--- config.mk ---
export PLATFORM = ihp-sg13g2
export DESIGN_NAME = rf_write_arbiter_flat
export DESIGN_NICKNAME = d
export VERILOG_FILES = /design/src/rtl/rf_write_arbiter_if.sv /design/src/rtl/rf_write_arbiter.sv /design/src/flat_wrapper.sv
export SDC_FILE = /design/constraint.sdc
export NUM_CORES = 1
export LEC_CHECK = 0
export BUFFER_PORTS_ARGS = -buffer_cell sg13g2_buf_2
export CAP_MARGIN = 20
export CORE_AREA = 18 18 270 273
export CTS_CLUSTER_DIAMETER = 80
export DETAILED_ROUTE_END_ITERATION = 8
export DIE_AREA = 0 0 288 291
export PLACE_DENSITY = 0.45
export SLEW_MARGIN = 30
export SYNTH_ARGS = -nofsm -noshare
export SYNTH_HDL_FRONTEND = slang
export SYNTH_SLANG_ARGS = --single-unit
--- constraint.sdc ---
create_clock -name clk -period 3.7 [get_ports clk]
set_clock_uncertainty 0.2 [all_clocks]
set_input_delay 0.37 -clock clk [delete_from_list [all_inputs] [get_ports clk]]
set_output_delay 0.37 -clock clk [all_outputs]
set_load 0.005 [all_outputs]
--- src/rtl/rf_write_arbiter_if.sv ---
// rtl/rf_write_arbiter_if.sv - regfile write arbiter signal bundle
// master drives the pipeline, long-latency and mark inputs; slave is the arbiter.
interface rf_write_arbiter_if;
  logic        pipe_wen;
  logic [4:0]  pipe_addr;
  logic [31:0] pipe_wd;
  logic        lat_valid;
  logic        lat_ready;
  logic [4:0]  lat_addr;
  logic [31:0] lat_wd;
  logic        mark_valid;
  logic [4:0]  mark_addr;
  logic [31:0] busy;
  logic        stall_req;
  logic        w_wen;
  logic [4:0]  w_addr;
  logic [31:0] w_wd;

  modport master (
    output pipe_wen, pipe_addr, pipe_wd,
    output lat_valid, lat_addr, lat_wd,
    output mark_valid, mark_addr,
    input  lat_ready, busy, stall_req, w_wen, w_addr, w_wd
  );

  modport slave (
    input  pipe_wen, pipe_addr, pipe_wd,
    input  lat_valid, lat_addr, lat_wd,
    input  mark_valid, mark_addr,
    output lat_ready, busy, stall_req, w_wen, w_addr, w_wd
  );
endinterface

--- src/rtl/rf_write_arbiter.sv ---
// rtl/rf_write_arbiter.sv - merges pipeline writeback and long-latency FIFO onto one regfile port
// Pipeline always wins; buffered completions drain on free cycles, with busy scoreboard and starvation stall.
module rf_write_arbiter #(
  parameter int FIFO_DEPTH = 4,
  parameter int STARVE_MAX = 8
) (
  input logic             clk,
  input logic             reset,
  rf_write_arbiter_if.slave bus
);
  localparam int PW = $clog2(FIFO_DEPTH);
  localparam int CW = PW + 1;
  localparam int SW = $clog2(STARVE_MAX + 1);

  logic [4:0]    fifo_addr [FIFO_DEPTH];
  logic [31:0]   fifo_wd   [FIFO_DEPTH];
  logic [PW-1:0] wr_ptr;
  logic [PW-1:0] rd_ptr;
  logic [CW-1:0] count;

  logic [SW-1:0] starve;
  logic [SW-1:0] starve_nxt;
  logic [31:0]   busy_q;
  logic [31:0]   busy_nxt;
  logic          stall_q;
  logic          w_wen_q;
  logic [4:0]    w_addr_q;
  logic [31:0]   w_wd_q;

  logic fifo_ne;
  logic ready;
  logic push;
  logic pipe_eff;
  logic pop;
  logic [4:0] head_addr;

  assign fifo_ne   = (count != '0);
  assign ready     = (count < CW'(FIFO_DEPTH));
  // Accepted entries for $0 are swallowed without occupying a slot.
  assign push      = bus.lat_valid && ready && (bus.lat_addr != 5'd0);
  assign pipe_eff  = bus.pipe_wen && (bus.pipe_addr != 5'd0);
  assign pop       = !pipe_eff && fifo_ne;
  assign head_addr = fifo_addr[rd_ptr];

  assign bus.lat_ready = ready;
  assign bus.busy      = busy_q;
  assign bus.stall_req = stall_q;
  assign bus.w_wen     = w_wen_q;
  assign bus.w_addr    = w_addr_q;
  assign bus.w_wd      = w_wd_q;

  always_ff @(posedge clk) begin
    if (push) begin
      fifo_addr[wr_ptr] <= bus.lat_addr;
      fifo_wd[wr_ptr]   <= bus.lat_wd;
    end
  end

  always_ff @(posedge clk or posedge reset) begin
    if (reset) begin
      wr_ptr <= '0;
      rd_ptr <= '0;
      count  <= '0;
    end else begin
      if (push) wr_ptr <= wr_ptr + 1'b1;
      if (pop)  rd_ptr <= rd_ptr + 1'b1;
      case ({push, pop})
        2'b10:   count <= count + 1'b1;
        2'b01:   count <= count - 1'b1;
        default: count <= count;
      endcase
    end
  end

  // A new reservation in the same cycle as a pop of that register must survive.
  always_comb begin
    busy_nxt = busy_q;
    if (pop) busy_nxt[head_addr] = 1'b0;
    if (bus.mark_valid && (bus.mark_addr != 5'd0)) busy_nxt[bus.mark_addr] = 1'b1;
    busy_nxt[0] = 1'b0;
  end

  always_comb begin
    starve_nxt = starve;
    if (!fifo_ne || pop) starve_nxt = '0;
    else if (starve != SW'(STARVE_MAX)) starve_nxt = starve + 1'b1;
  end

  always_ff @(posedge clk or posedge reset) begin
    if (reset) begin
      busy_q  <= '0;
      starve  <= '0;
      stall_q <= 1'b0;
    end else begin
      busy_q  <= busy_nxt;
      starve  <= starve_nxt;
      stall_q <= (starve_nxt == SW'(STARVE_MAX));
    end
  end

  always_ff @(posedge clk or posedge reset) begin
    if (reset) begin
      w_wen_q  <= 1'b0;
      w_addr_q <= '0;
      w_wd_q   <= '0;
    end else if (pipe_eff) begin
      w_wen_q  <= 1'b1;
      w_addr_q <= bus.pipe_addr;
      w_wd_q   <= bus.pipe_wd;
    end else if (pop) begin
      w_wen_q  <= 1'b1;
      w_addr_q <= head_addr;
      w_wd_q   <= fifo_wd[rd_ptr];
    end else begin
      w_wen_q  <= 1'b0;
    end
  end
endmodule
--- src/flat_wrapper.sv ---
// flat-port wrapper written by rule: the top's interface ports become plain ports
module rf_write_arbiter_flat 
#(
  parameter int FIFO_DEPTH = 4,
  parameter int STARVE_MAX = 8
)
  (clk, reset, bus_pipe_wen, bus_pipe_addr, bus_pipe_wd, bus_lat_valid, bus_lat_addr, bus_lat_wd, bus_mark_valid, bus_mark_addr, bus_lat_ready, bus_busy, bus_stall_req, bus_w_wen, bus_w_addr, bus_w_wd);
  rf_write_arbiter_if bus_i ();
  input logic clk;
  input logic reset;
  input wire logic [$bits(bus_i.pipe_wen)-1:0] bus_pipe_wen;
  input wire logic [$bits(bus_i.pipe_addr)-1:0] bus_pipe_addr;
  input wire logic [$bits(bus_i.pipe_wd)-1:0] bus_pipe_wd;
  input wire logic [$bits(bus_i.lat_valid)-1:0] bus_lat_valid;
  input wire logic [$bits(bus_i.lat_addr)-1:0] bus_lat_addr;
  input wire logic [$bits(bus_i.lat_wd)-1:0] bus_lat_wd;
  input wire logic [$bits(bus_i.mark_valid)-1:0] bus_mark_valid;
  input wire logic [$bits(bus_i.mark_addr)-1:0] bus_mark_addr;
  output wire logic [$bits(bus_i.lat_ready)-1:0] bus_lat_ready;
  output wire logic [$bits(bus_i.busy)-1:0] bus_busy;
  output wire logic [$bits(bus_i.stall_req)-1:0] bus_stall_req;
  output wire logic [$bits(bus_i.w_wen)-1:0] bus_w_wen;
  output wire logic [$bits(bus_i.w_addr)-1:0] bus_w_addr;
  output wire logic [$bits(bus_i.w_wd)-1:0] bus_w_wd;
  assign bus_i.pipe_wen = bus_pipe_wen;
  assign bus_i.pipe_addr = bus_pipe_addr;
  assign bus_i.pipe_wd = bus_pipe_wd;
  assign bus_i.lat_valid = bus_lat_valid;
  assign bus_i.lat_addr = bus_lat_addr;
  assign bus_i.lat_wd = bus_lat_wd;
  assign bus_i.mark_valid = bus_mark_valid;
  assign bus_i.mark_addr = bus_mark_addr;
  assign bus_lat_ready = bus_i.lat_ready;
  assign bus_busy = bus_i.busy;
  assign bus_stall_req = bus_i.stall_req;
  assign bus_w_wen = bus_i.w_wen;
  assign bus_w_addr = bus_i.w_addr;
  assign bus_w_wd = bus_i.w_wd;
  rf_write_arbiter #(.FIFO_DEPTH(FIFO_DEPTH), .STARVE_MAX(STARVE_MAX)) u_core (.clk(clk), .reset(reset), .bus(bus_i));
endmodule
==> After elaboration in Yosys (flattened, before gate mapping) <==
Memory sizes are Yosys's and may differ from the RTL's.
Cells that the tools add are included.
{ "word_totals": {"regBits": 81, "mem_bits_rw": 148, "inputBits": 84, "out_inout_bits": 72, "memories": 2} }
{ "classes": {"n_addsub": 5, "order_cmp": 5, "n_eq_ne": 4, "muxes": 17, "bitwise_logic": 3, "reduce_logical": 16} }
{ "mem_list": {"columns": ["memory", "depth", "word_bits", "rd", "rd_clocked_by_memory_dff", "write_ports", "line", "source"], "rows": [
  ["u_core.fifo_wd", 4, 32, 1, 0, 1, "rf_write_arbiter.sv:16", "logic [31:0] fifo_wd [FIFO_DEPTH];"],
  ["u_core.fifo_addr", 4, 5, 1, 0, 1, "rf_write_arbiter.sv:15", "logic [4:0] fifo_addr [FIFO_DEPTH];"]
]} }
{ "op_table": {"columns": ["op", "count"], "rows": [
  ["32-bit two-way mux", 4],
  ["32-bit AND", 1],
  ["32-bit NOT", 1],
  ["32-bit bitwise OR", 1],
  ["5-bit nonzero test", 3],
  ["5-bit by 6-bit < comparator with 1-bit output (second input constant)", 2],
  ["1-bit demux with 5-bit select", 2],
  ["5-bit by 1-bit >= comparator with 1-bit output (second input constant)", 2],
  ["5-bit two-way mux", 2],
  ["4-bit two-way mux", 2],
  ["1-bit logical AND", 7],
  ["1-bit two-way mux", 6],
  ["3-bit case mux with 2 select lines", 1],
  ["2-bit by 1-bit adder with 2-bit output (second input constant)", 2],
  ["4-bit by 1-bit adder with 4-bit output (second input constant)", 1],
  ["4-bit equality test (second input constant)", 1],
  ["4-bit != test (second input constant)", 1],
  ["2-bit nonzero test", 2],
  ["3-bit by 1-bit adder with 3-bit output (second input constant)", 1],
  ["3-bit < comparator (second input constant)", 1],
  ["3-bit nonzero test", 1],
  ["3-bit by 1-bit subtractor with 3-bit output (second input constant)", 1],
  ["2-bit by 1-bit equality test with 1-bit output (second input constant)", 1],
  ["2-bit equality test (second input constant)", 1],
  ["other kinds (2)", 3]
]} }

==> Longest topological paths before layout <==
An unclocked memory read counts as a cell.
{ "logic_depth": {"word_depth": 10, "mapped_depth": 8} }

==> Worst setup path before layout <==
OpenSTA, ideal clock, no wires.
{ "synth_path": {"kind": "input port to flip-flop", "from": "input port bus_lat_addr[3]", "to": "memory u_core.fifo_wd[3][16]", "setup_time_ns": 0.122, "arrival_time_ns": 1.121, "path_slack_ns": 2.258, "cell_stages": 7, "path_cell_list": "nor4_2 -> a21oi_1 -> nand3_1 -> buf_1 -> buf_8 -> buf_4 -> mux2_1"} }
{ "synth_via": {"elab_chain_cells": 4} }
{ "synth_lines": {"columns": ["element", "line", "source"], "rows": [
  ["from (decl)", "flat_wrapper.sv:15", "input wire logic [$bits(bus_i.lat_addr)-1:0] bus_lat_addr;"],
  ["5-bit nonzero test", "rf_write_arbiter.sv:40", "assign push = bus.lat_valid && ready && (bus.lat_addr != 5'd0);"],
  ["1-bit logical AND", "rf_write_arbiter.sv:40", null],
  ["1-bit two-way mux", "rf_write_arbiter.sv:53", "if (push) begin"],
  ["1-bit two-way mux (implied by the code)", "rf_write_arbiter.sv:55", "fifo_wd[wr_ptr] <= bus.lat_wd;"],
  ["to (decl)", "rf_write_arbiter.sv:16", null]
]} }
No other way between the ends.

==> Final worst setup path <==
{ "layout_path": {"from": "register u_core.rd_ptr[0]", "to": "register u_core.busy_q[7], in the netlist u_core.bus.busy[7]"} }
{ "layout_via": {"elab_chain_cells": 10} }
{ "layout_lines": {"columns": ["element", "line", "source"], "rows": [
  ["from (decl)", "rf_write_arbiter.sv:18", "logic [PW-1:0] rd_ptr;"],
  ["from (signal assigned)", "rf_write_arbiter.sv:66", "if (pop) rd_ptr <= rd_ptr + 1'b1;"],
  ["memory 4 x 5 bit *", null, null],
  ["5-bit by 6-bit < comparator with 1-bit output (implied by the code) or 5-bit by 1-bit >= comparator with 1-bit output (tied branches)", "rf_write_arbiter.sv:78", "if (pop) busy_nxt[head_addr] = 1'b0;"],
  ["1-bit logical AND (implied by the code)", "rf_write_arbiter.sv:78", null],
  ["1-bit two-way mux (implied by the code)", "rf_write_arbiter.sv:78", null],
  ["1-bit demux with 5-bit select *", "rf_write_arbiter.sv:78", null],
  ["32-bit NOT (no line) *", null, null],
  ["32-bit AND (no line) *", null, null],
  ["32-bit two-way mux *", "rf_write_arbiter.sv:78", null],
  ["32-bit bitwise OR (no line)", null, null],
  ["32-bit two-way mux *", "rf_write_arbiter.sv:79", "if (bus.mark_valid && (bus.mark_addr != 5'd0)) busy_nxt[bus.mark_addr] = 1'b1;"],
  ["via u_core.busy_nxt[7]", "rf_write_arbiter.sv:24", "logic [31:0] busy_nxt;"],
  ["to (signal assigned)", "rf_write_arbiter.sv:95", "busy_q <= busy_nxt;"],
  ["to (decl)", "rf_write_arbiter.sv:23", "logic [31:0] busy_q;"]
]} }
Mark *: on every way through the listed nets, which the timed path passes. The rest lies on a longest branch.
A chain may end at the register's enable or synchronous reset.

==> flow_summary.yaml <==
outcome:
  outcome: "finished clean"
setup_path:
  worst-path-max-fanout: 8
  cp.required_ns: 3.67
  startpoint_type: "register"
  startpoint: "u_core.rd_ptr[0]"
  crit_arrival_ns: 2.10
  rr_worst_depth: 5
  timing.rr.end: "u_core.bus.busy[7]"
  critical_path_class: "register to register"
  end_kind: "register"
  r2r-start: "u_core.rd_ptr[0]"
  r2r_slack_ns: 1.57
grt:
  grt_first_pass_wirelength_um: 56580
  grt-ovfl-total: 0
  antenna_found_initial: 0
  top_usage_layer: "Metal2"
  use_metal3_pct: 10.90
  grt_start_max_net_pins: 9
  grt_pass1_vias: 7384
  use_metal4_pct: 0
  metal2_usage_pct: 13.25
  grt_util_all_layers_pct: 5.986
logic_synthesis:
  syn_inst: 798
  yosys_warnings: 1
  synth_top_cells_by_area: "dfrbpq_1, mux2_1, mux4_1, a21oi_1, nand2_1"
  synth_flop_cell: "dfrbpq_1"
  synth.most_common_cell: "dfrbpq_1"
  yosys.area.top_type_share_pct: 59.38
  synth_commonest_cells: "dfrbpq_1, mux2_1, a21oi_1"
  syn_area_sq_um: 18890
  synth.distinct_cells: 37
  ys_ff_latch: 229
  syn_area_per_cell_sq_um: 23.67
  seq_area_frac_synth_pct: 59.38
  yosysTopAreaCell: "dfrbpq_1"
cts:
  cts_max_level: 3
  clockBufferDepth: 3
  cts_buffers: 40
  cts-root-buf: "buf_8"
  clkSlewWorstSetupHoldPaths_ns: 0.03
  cts_setup_buffers: 0
  tritoncts: "done"
  cts_resized: 0
  clkSinkCount: 229
  worstSkewPairLatency_ns: 0.29
  hold_buffers: 0
finish:
  fin_nets: 1236
  fin_cells: 1157
  syn_to_final_growth_pct: 21.46
  drive_gt1_share_pct: 18.50
  insertedDiodeCount: 0
  fillers: 3992
detailed_routing:
  drc: 0
  vias: 6582
  dr.pass1.iters: 4
  vias_per_cell: 5.689
  post_drt_wl_per_cell_um: 33.24
  detail-route-antenna-nets: 0
  first_iter_violations: 197
  wl_um: 38450
timing:
  slew_violations: 0
  drv_fanout: 0
  fin_crit_ns: 2.127
  max_freq_ghz: 0.4701
  rsz0062_at_grt: "false"
  setup_viol: 0
  worst-slew-pin-transition_ns: 0.6377
  whs_ns: 0.05609
  slew-limit-headroom_pct: 74.57
  setup-tns-final_ns: 0
  fin_crit_sh_pct: 57.50
  finalHoldViolations: 0
die:
  start_util_pct: 29.66
  n_tap_cell: 0
  dieWidth_um: 288
  io_pins: 156
  dieArea_sq_um: 83810
  fp-row-count: 67
  core_sq_um: 63700
  die_y_um: 291
min_path:
  min_to: "u_core.bus.w_wd[20]"
  min_from: "bus_pipe_wd[20]"
  hold_path_depth: 3
  hp-class: "input pin to register"
place:
  place_congestion: 0.5242
  placed_cells: 1110
  dpl.hpwl_um: 29180
  port_buffers: 154
power:
  leakage_nw: 2684
  vdd_drop_max_mv: 4.382
  finalPower_mw: 10.31
  powerDensity_nw_per_um2: 449.4
flow_run:
  drv_cap: 0
[registers in the layout (all words and copies together), names as in the netlist]
register and flops:
u_core.wr_ptr 2, u_core.starve 4, u_core.fifo_wd 128, u_core.rd_ptr 2, u_core.bus.w_addr 5, u_core.count 3
u_core.bus.w_wen 1, u_core.fifo_addr 20, u_core.bus.stall_req 1, u_core.bus.busy 31, u_core.bus.w_wd 32
[layer usage]
layer | vias up | wire [um] | share of wire [%]
Metal1 | 3606 | - | -
Metal5 | - | 0 | 0
Metal3 | 25 | 19060 | 50
Metal2 | 2951 | 19120 | 50
Metal4 | 0 | 271 | 0.70
[metrics by stage]
stage | setup WS, ns | utilization, % | instance area (sq um)
floorplan | 1.518 | - | 19960
global placement | 1.454 | 33.17 | 21130
detailed placement | 1.452 | 33.17 | 21130
CTS | 1.497 | 36.02 | 22940
global route | 1.364 | 36.02 | 22940
finish | 1.573 | 36.02 | 22940
[logic make-up after synthesis]
kind of cell	count (synthesis)	share of synthesized area (%)
mux	186	21.77
flops	229	59.38
simple gates	190	8.375
buf+inv	66	4.072
compound gates	117	5.705
other cells	2	0.07683
xor+xnor	8	0.6147
[worst max path at each step]
stage                                  to  slack, ns  cells past startpoint
floorplan             u_core.bus.busy[10]       1.52                      1
global placement    u_core.fifo_wd[0][10]       1.45                      7
detailed placement  u_core.fifo_wd[2][20]       1.45                      7
CTS                   u_core.bus.busy[17]       1.50                      5
global route          u_core.bus.busy[17]       1.36                      5
finish                 u_core.bus.busy[7]       1.57                      5
[critical path, cell delays in order, from the launching register on]
cell and delay [ns]:
dfrbpq_1 0.30, buf_1 0.37, mux4_1 0.30, nand4_1 0.54, o21ai_1 0.22, nand2_1 0.08
[cell usage in the layout (no fill, tap or decap), drive strengths merged]
cell type / Yosys / routed
a21o: 2 / 2
a21oi: 74 / 74
a22oi: 2 / 2
and2: 3 / 3
and3: 1 / 1
buf: 55 / 265
dfrbpq: 229 / 229
inv: 11 / 13
mux2: 149 / 149
mux4: 37 / 37
nand2: 69 / 69
nand2b: 9 / 9
nand3: 5 / 5
nand3b: 1 / 1
nand4: 4 / 4
nor2: 48 / 48
nor2b: 39 / 39
nor3: 7 / 7
nor4: 1 / 1
o21ai: 39 / 39
or2: 2 / 2
or3: 1 / 1
tiehi: 1 / 148
tielo: 1 / 1
xnor2: 7 / 7
xor2: 1 / 1
[cell type report]
type | instances | area (sq um) | area share (%)
clock buffer | 45 | 1802 | 7.852
timing repair buffer | 220 | 1880 | 8.192
multi-input combinational | 501 | 6889 | 30.03
clock inverter | 2 | 10.89 | 0.04745
inverter | 11 | 63.50 | 0.2768
tie | 149 | 1081 | 4.713
sequential | 229 | 11220 | 48.89
[where the power goes]
part | total (mW) | internal (mW) | switching [mW]
combinational | 2.57 | 1.51 | 1.05
clock | 2.34 | 1.55 | 0.782
sequential | 5.41 | 4.98 | 0.429
total | 10.3 | 8.04 | 2.27
Power figures use the tool's default switching activity.
